==> config.mk <==
export PLATFORM = asap7
export DESIGN_NAME = fft_result_reader
export DESIGN_NICKNAME = d
export VERILOG_FILES = /design/src/rtl/fft_pkg.sv /design/src/rtl/fft_sample_buf.sv /design/src/rtl/fft_result_reader.sv
export SDC_FILE = /design/constraint.sdc
export NUM_CORES = 2
export LEC_CHECK = 0
export ABC_AREA = 1
export BUFFER_PORTS_ARGS = -buffer_cell BUFx2_ASAP7_75t_R
export CORE_ASPECT_RATIO = 1.1
export CORE_MARGIN = 3
export CORE_UTILIZATION = 64
export CORNER = BC
export CTS_CLUSTER_SIZE = 8
export DETAILED_ROUTE_END_ITERATION = 6
export PLACE_DENSITY = 0.82
export SYNTH_ARGS = -nofsm -noshare
export SYNTH_HDL_FRONTEND = slang
export SYNTH_SLANG_ARGS = --single-unit
==> constraint.sdc <==
# times in ps, capacitances in fF
create_clock -name clk -period 300 [get_ports clk]
set_clock_uncertainty 5 [all_clocks]
set_input_delay 15 -clock clk [delete_from_list [all_inputs] [get_ports clk]]
set_output_delay 15 -clock clk [all_outputs]
set_load 5 [all_outputs]
==> src/rtl/fft_pkg.sv <==
// Shared constants, FSM encoding and the fftshift address helper for the FFT result reader.
// Latency: n/a (package only).
// Backpressure: n/a (package only).
//
// Contents:
//   N_PT, LOG2_N, DW  - symbol length, address width, default sample width
//   fft_state_t       - reader FSM encoding (IDLE / CAPTURE / STREAM)
//   stream_addr()     - maps output position k to buffer address, optionally DC-centred
package fft_pkg;

    localparam int N_PT   = 64;
    localparam int LOG2_N = 6;
    localparam int DW     = 16;

    typedef enum logic [1:0] {
        ST_IDLE    = 2'd0,
        ST_CAPTURE = 2'd1,
        ST_STREAM  = 2'd2
    } fft_state_t;

    // A half-symbol rotation is just a flip of the address MSB.
    function automatic logic [LOG2_N-1:0] stream_addr(
        input logic [LOG2_N-1:0] k,
        input logic              shift
    );
        return {k[LOG2_N-1] ^ shift, k[LOG2_N-2:0]};
    endfunction

endpackage

==> src/rtl/fft_sample_buf.sv <==
// One-symbol complex sample store: single write port, single combinational read port.
// Latency: write lands on the clock edge; read data is combinational from i_raddr.
// Backpressure: none; the owner decides when to write and what to read.
//
// Ports:
//   clk            - clock (rising edge)
//   i_we           - write enable
//   i_waddr        - write address (0..63)
//   i_wdat         - write data {re, im}
//   i_raddr        - read address (0..63)
//   o_rdat         - read data {re, im}
module fft_sample_buf #(
    parameter int DW = 16
) (
    input  logic                        clk,
    input  logic                        i_we,
    input  logic [fft_pkg::LOG2_N-1:0]  i_waddr,
    input  logic [2*DW-1:0]             i_wdat,
    input  logic [fft_pkg::LOG2_N-1:0]  i_raddr,
    output logic [2*DW-1:0]             o_rdat
);
    import fft_pkg::*;

    // Contents are deliberately not reset: the reader never emits an entry
    // before it has been overwritten by a fresh capture.
    logic [2*DW-1:0] r_mem [0:N_PT-1];

    always_ff @(posedge clk) begin
        if (i_we) begin
            r_mem[i_waddr] <= i_wdat;
        end
    end

    assign o_rdat = r_mem[i_raddr];

endmodule

==> src/rtl/fft_result_reader.sv <==
// Copies one 64-point FFT result bank into a local buffer, then streams it out in natural or DC-centred order.
// Latency: first o_valid 64 cycles after the accepted i_fft_done; one beat per cycle while i_ready is high.
// Backpressure: valid/ready on the output; beat held stable while stalled; done pulses while busy are counted as drops.
//
// Ports:
//   clk, rst                        - clock, synchronous active-high reset
//   i_fft_done                      - FFT bank ready pulse
//   o_fft_read_addr                 - FFT read address (combinational)
//   i_fft_read_re / i_fft_read_im   - FFT read data for o_fft_read_addr
//   i_fftshift                      - DC-centred order, latched when a capture starts
//   o_valid / i_ready               - output stream handshake
//   o_re / o_im / o_index / o_last  - output beat
//   o_busy                          - reader not idle
//   o_drop_cnt                      - saturating count of ignored done pulses
module fft_result_reader #(
    parameter int N_PT = fft_pkg::N_PT,
    parameter int DW   = fft_pkg::DW
) (
    input  logic                        clk,
    input  logic                        rst,
    input  logic                        i_fft_done,
    output logic [fft_pkg::LOG2_N-1:0]  o_fft_read_addr,
    input  logic signed [DW-1:0]        i_fft_read_re,
    input  logic signed [DW-1:0]        i_fft_read_im,
    input  logic                        i_fftshift,
    output logic                        o_valid,
    input  logic                        i_ready,
    output logic signed [DW-1:0]        o_re,
    output logic signed [DW-1:0]        o_im,
    output logic [fft_pkg::LOG2_N-1:0]  o_index,
    output logic                        o_last,
    output logic                        o_busy,
    output logic [7:0]                  o_drop_cnt
);
    import fft_pkg::*;

    localparam logic [LOG2_N-1:0] LP_LAST = LOG2_N'(N_PT - 1);
    localparam logic [LOG2_N-1:0] LP_ZERO = '0;
    localparam logic [LOG2_N-1:0] LP_ONE  = LOG2_N'(1);

    fft_state_t         r_state;
    logic [LOG2_N-1:0]  r_cnt;
    logic [LOG2_N-1:0]  r_k;
    logic               r_shift;
    logic               r_valid;
    logic               r_last;
    logic signed [DW-1:0] r_re;
    logic signed [DW-1:0] r_im;
    logic [7:0]         r_drop_cnt;

    logic               w_hs;
    logic               w_final_hs;
    logic               w_accept;
    logic               w_drop;
    logic               w_we;
    logic [LOG2_N-1:0]  w_k_next;
    logic [LOG2_N-1:0]  w_rd_addr;
    logic [2*DW-1:0]    w_rd_dat;

    assign w_hs       = r_valid && i_ready;
    assign w_final_hs = w_hs && r_last;

    // A done pulse is taken when idle, or when it lands exactly on the last
    // handshake so back-to-back symbols lose no cycles; anything else is a drop.
    assign w_accept = i_fft_done && ((r_state == ST_IDLE) || w_final_hs);
    assign w_drop   = i_fft_done && !w_accept;

    // r_cnt sits at 0 outside CAPTURE, so the FFT sees address 0 in the done
    // cycle both from IDLE and on a back-to-back accept from STREAM.
    assign o_fft_read_addr = (r_state == ST_IDLE) ? LP_ZERO : r_cnt;

    assign w_we = !rst && (w_accept || (r_state == ST_CAPTURE));

    // Outputs are registered, so the buffer is read one beat ahead: the first
    // beat is fetched during the final capture cycle, later beats at handshake.
    assign w_k_next  = r_k + LP_ONE;
    assign w_rd_addr = (r_state == ST_STREAM) ? stream_addr(w_k_next, r_shift)
                                              : stream_addr(LP_ZERO, r_shift);

    fft_sample_buf #(
        .DW (DW)
    ) u_buf (
        .clk     (clk),
        .i_we    (w_we),
        .i_waddr (o_fft_read_addr),
        .i_wdat  ({i_fft_read_re, i_fft_read_im}),
        .i_raddr (w_rd_addr),
        .o_rdat  (w_rd_dat)
    );

    always_ff @(posedge clk) begin
        if (rst) begin
            r_state    <= ST_IDLE;
            r_cnt      <= LP_ZERO;
            r_k        <= LP_ZERO;
            r_shift    <= 1'b0;
            r_valid    <= 1'b0;
            r_last     <= 1'b0;
            r_re       <= '0;
            r_im       <= '0;
            r_drop_cnt <= 8'd0;
        end else begin
            if (w_drop && (r_drop_cnt != 8'hFF)) begin
                r_drop_cnt <= r_drop_cnt + 8'd1;
            end

            case (r_state)
                ST_IDLE: begin
                    if (i_fft_done) begin
                        r_state <= ST_CAPTURE;
                        r_cnt   <= LP_ONE;
                        r_shift <= i_fftshift;
                    end
                end

                ST_CAPTURE: begin
                    // Wraps to 0 after entry 63, leaving the address at 0 for STREAM.
                    r_cnt <= r_cnt + LP_ONE;
                    if (r_cnt == LP_LAST) begin
                        r_state <= ST_STREAM;
                        r_k     <= LP_ZERO;
                        r_valid <= 1'b1;
                        r_last  <= 1'b0;
                        r_re    <= $signed(w_rd_dat[2*DW-1:DW]);
                        r_im    <= $signed(w_rd_dat[DW-1:0]);
                    end
                end

                ST_STREAM: begin
                    if (w_hs) begin
                        if (r_last) begin
                            r_valid <= 1'b0;
                            r_last  <= 1'b0;
                            r_k     <= LP_ZERO;
                            r_re    <= '0;
                            r_im    <= '0;
                            if (i_fft_done) begin
                                r_state <= ST_CAPTURE;
                                r_cnt   <= LP_ONE;
                                r_shift <= i_fftshift;
                            end else begin
                                r_state <= ST_IDLE;
                            end
                        end else begin
                            r_k    <= w_k_next;
                            r_last <= (w_k_next == LP_LAST);
                            r_re   <= $signed(w_rd_dat[2*DW-1:DW]);
                            r_im   <= $signed(w_rd_dat[DW-1:0]);
                        end
                    end
                end

                default: begin
                    r_state <= ST_IDLE;
                    r_cnt   <= LP_ZERO;
                    r_valid <= 1'b0;
                    r_last  <= 1'b0;
                end
            endcase
        end
    end

    assign o_valid    = r_valid;
    assign o_last     = r_last;
    assign o_index    = r_k;
    assign o_re       = r_re;
    assign o_im       = r_im;
    assign o_busy     = (r_state != ST_IDLE);
    assign o_drop_cnt = r_drop_cnt;

endmodule

=== Word-level counts from Yosys, hierarchy flattened ===
Memory sizes are Yosys's and may differ from the RTL's.
Cells that the tools add are included.
Widths: inputs -> output; s select.

* Add/sub/neg operators: 3
* Eq/ne operators: 9
* Mux-type cells: 38
* Bitwise logic cells: 2
* Reductions and logical operators: 20

{| class="wikitable"
|+ Operator list
! kind !! count
|-
| $mux 16 || 6
|-
| $pmux 16 s2 || 2
|-
| $mux 6 || 8
|-
| $pmux 6 s3 || 1
|-
| $add 6x1->6 const B || 2
|-
| $eq 6x6->1 const B || 2
|-
| $mux 1 || 12
|-
| $pmux 6 s2 || 1
|-
| $reduce_and 3->1 || 3
|-
| $add 8x1->8 const B || 1
|-
| $mux 2 || 4
|-
| $ne 8x8->1 const B || 1
|-
| $reduce_and 4->1 || 2
|-
| $logic_and 1x1->1 || 6
|-
| $ne 2x2->1 const B || 3
|-
| $pmux 1 s3 || 2
|-
| $pmux 2 s3 || 1
|-
| $reduce_bool 2->1 || 3
|-
| $eq 2x1->1 const B || 1
|-
| $eq 2x2->1 const B || 1
|-
| $logic_not 1->1 || 2
|-
| $logic_not 2->1 || 1
|-
| $logic_or 1x1->1 || 2
|-
| $ne 2x1->1 const B || 1
|-
| 4 further kinds || 4
|}

* Register bits: 57
* Bits in writable memories: 2048
* Input port bits: 37
* Output and inout port bits: 55
* Logic and storage cells: 82
* Memories: 1

{| class="wikitable"
|+ Memory list
! name !! depth !! bits a word !! read ports !! clocked after Yosys merged registers in !! wr ports !! RTL line !! text
|-
| u_buf.r_mem || 64 || 32 || 1 || 0 || 1 || fft_sample_buf.sv:26 || <nowiki>logic [2*DW-1:0] r_mem [0:N_PT-1];</nowiki>
|}

=== Longest topological paths before layout ===
* Depth after elaboration: 8
* Gate-level depth with buffers: 15
* Mapped depth without buffers: 12

=== By module ===
A second synthesis with hierarchy kept.

* Cell total of the unflattened synthesis: 12128
* Area total of the unflattened synthesis: 1538.511 um2

{| class="wikitable"
|+ Modules (own cells, without submodules)
! module !! instances !! cells an instance !! area an instance (um2) !! seq. area each (um2)
|-
| fft_sample_buf || 1 || 11750 || 1491.170 || 597.197
|-
| fft_result_reader || 1 || 378 || 47.341 || 16.621
|}

=== Worst setup path before layout ===
Ideal clock, no wire load.

* Kind: register to register
* Start: reg r_state[1]
* End: reg r_re[14], in the netlist o_re[14]
* Library setup time: 11.6 ps
* Arrival: 259.1 ps
* Required time: 283.4 ps
* Slack: 24.2 ps
* Cell stages (with the launch flop): 14
* Path buffers: 3
* Clock period less this slack: 275.8 ps
* Cells stage by stage: DFFHQNx1 -> INVx2 -> NAND2x2 -> NOR2x1 -> BUFx3 -> BUFx2 -> BUFx2 -> AOI211x1 -> OAI21x1 -> AOI21x1 -> AOI21x1 -> NAND2x1 -> NAND2x1 -> AOI21x1

* Word-level cells in the longest chain between the ends: 6
* Elaborated cells on any way between the ends: 12
* Those cells by class: eq/ne (4); mux (5); reduce/logical (2); memory (1)

{| class="wikitable"
|+ RTL lines
! element !! RTL line !! text
|-
| start, declared || fft_result_reader.sv:41 || <nowiki>fft_state_t r_state;</nowiki>
|-
| start signal, assigned || fft_result_reader.sv:93 || <nowiki>r_state <= ST_IDLE;</nowiki>
|-
| start signal, assigned || fft_result_reader.sv:110 || <nowiki>r_state <= ST_CAPTURE;</nowiki>
|-
| start signal, assigned || fft_result_reader.sv:120 || <nowiki>r_state <= ST_STREAM;</nowiki>
|-
| $eq 2x2->1 || fft_result_reader.sv:77, fft_result_reader.sv:107 ||
|-
| $mux 6 || fft_result_reader.sv:77 || <nowiki>assign w_rd_addr = (r_state == ST_STREAM) ? stream_addr(w_k_next, r_shift)</nowiki>
|-
| $mem_v2 64x32 || n/a ||
|-
| $mux 16 || fft_result_reader.sv:131 || <nowiki>if (r_last) begin</nowiki>
|-
| $mux 16 || fft_result_reader.sv:130 || <nowiki>if (w_hs) begin</nowiki>
|-
| $pmux 16 s2 || fft_result_reader.sv:107 || <nowiki>case (r_state)</nowiki>
|-
| end signal, assigned || fft_result_reader.sv:124 || <nowiki>r_re <= $signed(w_rd_dat[2*DW-1:DW]);</nowiki>
|-
| end signal, assigned || fft_result_reader.sv:147 || <nowiki>r_re <= $signed(w_rd_dat[2*DW-1:DW]);</nowiki>
|-
| end, declared || fft_result_reader.sv:47 || <nowiki>logic signed [DW-1:0] r_re;</nowiki>
|}

Parallel ways exist; a longest one is shown, timed or not. The select of a mux whose other input is x is not followed.
A chain may end at the register's enable or synchronous reset.

=== Worst setup path after layout ===
* Start: reg r_k[0], in the netlist o_index[0]
* End: reg r_im[0], in the netlist o_im[0]

* Word-level cells in the longest chain between the ends: 7
* Elaborated cells on any way between the ends: 8
* Those cells by class: add/sub (1); mux (5); bitwise (1); memory (1)

{| class="wikitable"
|+ RTL lines
! element !! RTL line !! text
|-
| start, declared || fft_result_reader.sv:43 || <nowiki>logic [LOG2_N-1:0] r_k;</nowiki>
|-
| start signal, assigned || fft_result_reader.sv:145 || <nowiki>r_k <= w_k_next;</nowiki>
|-
| $add 6x1->6 (*) || fft_result_reader.sv:76 || <nowiki>assign w_k_next = r_k + LP_ONE;</nowiki>
|-
| $xor 1x1->1 || fft_pkg.sv:26 || <nowiki>return {k[LOG2_N-1] ^ shift, k[LOG2_N-2:0]};</nowiki>
|-
| $mux 6 (*) || fft_result_reader.sv:77 ||
|-
| $mem_v2 64x32 (*) || n/a ||
|-
| $mux 16 || fft_result_reader.sv:131 ||
|-
| $mux 16 || fft_result_reader.sv:130 ||
|-
| $pmux 16 s2 (*) || fft_result_reader.sv:107 ||
|-
| end signal, assigned || fft_result_reader.sv:125 || <nowiki>r_im <= $signed(w_rd_dat[DW-1:0]);</nowiki>
|-
| end signal, assigned || fft_result_reader.sv:148 || <nowiki>r_im <= $signed(w_rd_dat[DW-1:0]);</nowiki>
|-
| end, declared || fft_result_reader.sv:48 || <nowiki>logic signed [DW-1:0] r_im;</nowiki>
|}

Every way passes the cells marked *; elsewhere a longest branch is shown, timed or not. The select of a mux whose other input is x is not followed.

==> metrics <==
Tot GR Track Use 0.1661; pin count of the biggest net entering global routing 45; pre-CTS setup slack -15.88 ps; hold slack 20.18 ps; yosys warns 1; Core Box Area roughly 2500 sq um; DR vias/cell ~8.4; RSZ-0062 raised after global routing true; TritonRoute pass-1 iters 7; die area around 3100 sq um; cts bufs inserted ~310; IO Port Bufs 91; CP Launch Type flip-flop; worst hold path cell count 8; failing checks negative setup slack; CTS max path bufs 4; mean post-synth cell area ~0.12 sq um; worst r2r dst o_im[0]$_SDFFE_PP0P_; status finished, violations left; asr flop ratio synth 0; vias in the first global route 105.4k; R2R setup slack -28 ps; Fin. Hold Viols 0; starting density of the core 0.6447; Mapped Area approximately 1600 sq um; Max-slew headroom 0.4654; Lkg Pwr approximately 1400 nW; via count 119.4k; Slew @ Worst Pin 171.1 ps; Yosys cell types 33; chip width 53.44 microns; row cnt roughly 190; non-filler instance count after layout about 14k; WL M2 roughly 13000 microns; placed cells between 10k and 15k; final setup margin -27.75 ps; crit path DAT 405 ps; Hold Path Class input port to flip-flop; htree depth 5; clock net sink count between 2k and 2.5k; TritonCTS clock tree built; final net count between 10k and 15k; Register-to-Register Path Depth 12; uppermost layer routed M7; sequential area share after synthesis 0.3874; M3 WL approximately 22000 microns; DR WL M4 8505 microns; Max VDD drop approximately 9000 uV; Final Power a little over 30 mW; Residual DRC 0; Layout area overhead 14.91%; first-pass GRT wire length roughly 64000 microns; final setup vio count between 100 and 150; fill cell count about 10k; clk root buf BUFx16f; data required time of the worst path approximately 380 ps; IO Pins 92; share of the clock period used by the worst path 1.092; wirelength, routed roughly 45000 microns; max cap viols 0; critical path endpoint category flip-flop; ANT nets after route 0; cell count after synthesis approximately 13k; prevailing post-synth register cell DFFHQNx1; wire per inst around 3.2 microns; Detailed Place HPWL about 29000 microns; CP Class flip-flop to flip-flop; clk slew on worst S/H paths approximately 8.8 ps; f_max slightly above 3000 MHz; syn nets about 13k; Seq cells post-synth ~2.1k; Clk Latency, worst-skew pair ~100 ps; Final Max Slew Viols 0; share of layout cells above drive strength 1 0.1989; initial drt markers 2233; Hold EP u_buf.r_mem[56][28]$_DFFE_PP_; cell taking the most area after synthesis DFFHQNx1; PwrDens 16790 nW/um^2; fin crit period 327.7 ps; hold_sp i_fft_read_re[12]; gpl congestion 0.6222; worst-path fanout max 20; Reg-to-Reg Start o_index[0]$_SDFFE_PP0P_; chip height between 50 and 60 microns; Synth top area share 0.3874; Synth area leaders DFFHQNx1 39%, NAND2x1 13%, NOR2x1 8.3%, OAI21x1 7.7%, AOI21x1 7.2%; GRT overflow 0; Antenna Cells 0
cell usage after synthesis, types with 2 or more instances:
master    count
AND2x2       41
AND3x1       64
AND4x1        2
AO21x1     1288
AO32x1        3
AOI211x1    152
AOI21x1     982
BUFx2       773
BUFx3       240
BUFx4        22
BUFx5        22
BUFx6f       19
DFFHQNx1   2105
INVx1      1521
INVx2         3
INVx4         2
NAND2x1    2273
NAND2x2      66
NAND3x1      62
NOR2x1     1505
NOR2x2        2
NOR3x1       15
OA211x2      11
OA21x2      767
OAI21x1    1045
OR4x1         2
kinds of logic (layout without fill, tap and decap cells):
| group | count (synthesis) | count (layout) | synth area share |
|---|---|---|---|
| compound gates | 4249 | 4249 | 0.2876 |
| flops | 2105 | 2105 | 0.3874 |
| simple gates | 4035 | 4035 | 0.2289 |
| buf+inv | 2603 | 3271 | 0.09588 |
| xor+xnor | 2 | 2 | 0.0002024 |
what timing repair did:
action | 4_1_cts | 5_1_grt
setup buffers | 71 | 88
hold endpoints to repair | 1562 | 0
hold buffers | 261 | 0
pin swaps | 32 | 59
gates resized for setup | 165 | 184
endpoints found under the setup margin | 153 | 122
gates cloned | 11 | 16
worst max-delay path: stages (launching register included):
cell	delay, ps
DFFHQNx3	60
BUFx6f	21
NAND3x2	25
BUFx6f	22
BUFx6f	32
NAND2x1	13
AOI21x1	12
OAI21x1	10
AOI21x1	12
OAI21x1	13
AOI21x1	12
OAI21x1	9
AOI21x1	10
sequential cells by signal, indices dropped and copies added, names as in the netlist, 2 cells and up:
name and cells:
u_buf.r_mem 2048, o_im 16, o_re 16, o_drop_cnt 8, o_index 6, r_cnt 6
r_state 2
power by group:
part | internal (mW) | switching [mW] | total [mW]
registers | 10.9 | 0.0591 | 10.9
clock network | 13.5 | 5.07 | 18.6
logic | 0.379 | 0.669 | 1.05
per-layer routing:
metal,vias to the layer above,track usage
M1,42260,-
M2,64880,0.3608
M3,10940,0.3466
M4,1233,0.06174
M5,45,0.03672
M6,8,0.0005527
M7,-,0.0001231
metrics by stage:
step	utilization	cell area (sq um)	setup TNS, ps
after floorplan	-	1585	0
after global placement	0.6609	1624	-206.0
after detailed placement	0.6609	1624	-280.0
after CTS	0.7325	1800	-12.69
after global routing	0.7408	1821	-960.3
final	0.7408	1821	-880.6
how the worst max path moves through the flow:
stage / from / to / slack, ps / cells past startpoint
2_1_floorplan: r_state[1]$_SDFFE_PP0P_ / o_re[14]$_SDFFE_PP0P_ / 24 / 13
3_3_place_gp: r_state[0]$_SDFFE_PP0P_ / o_im[14]$_SDFFE_PP0P_ / -16 / 13
3_5_place_dp: r_state[0]$_SDFFE_PP0P_ / o_im[14]$_SDFFE_PP0P_ / -16 / 13
4_1_cts: o_index[1]$_SDFFE_PP0P_ / o_index[1] / -9 / 5
5_1_grt: o_index[0]$_SDFFE_PP0P_ / o_im[1]$_SDFFE_PP0P_ / -24 / 12
6_report: o_index[0]$_SDFFE_PP0P_ / o_im[0]$_SDFFE_PP0P_ / -28 / 12
cell type report:
type,instances,area [sq um],share of cell area
Tap cell,481,14.03,0.007703
Timing Repair inverter,1,0.07290,0.00004004
Inverter,1526,67.27,0.03695
Sequential cell,2105,613.9,0.3371
Clock buffer,322,133.7,0.07343
Clock inverter,15,4.768,0.002618
Timing Repair Buffer,1407,164.8,0.09051
Multi-Input combinational cell,8286,822.3,0.4516
cells in the final DEF, fill, tap and decap left out, types with 8 or more instances in the layout:
cell type	synthesis	final
NAND2x1	2273	2228
DFFHQNx1	2105	2103
INVx1	1521	1504
NOR2x1	1505	1494
AO21x1	1288	1288
OAI21x1	1045	1045
AOI21x1	982	982
OA21x2	767	767
BUFx3	240	514
BUFx6f	19	368
BUFx2	773	360
BUFx24	0	292
AOI211x1	152	152
NAND2x2	66	111
BUFx12f	0	97
AND3x1	64	64
NAND3x1	62	61
BUFx4f	1	42
BUFx16f	0	41
AND2x2	41	39
INVx2	3	15
NOR3x1	15	15
NOR2x2	2	13
OA211x2	11	11
CKINVDCx12	0	10
BUFx10	0	8
(Power assumes the default switching activity.)
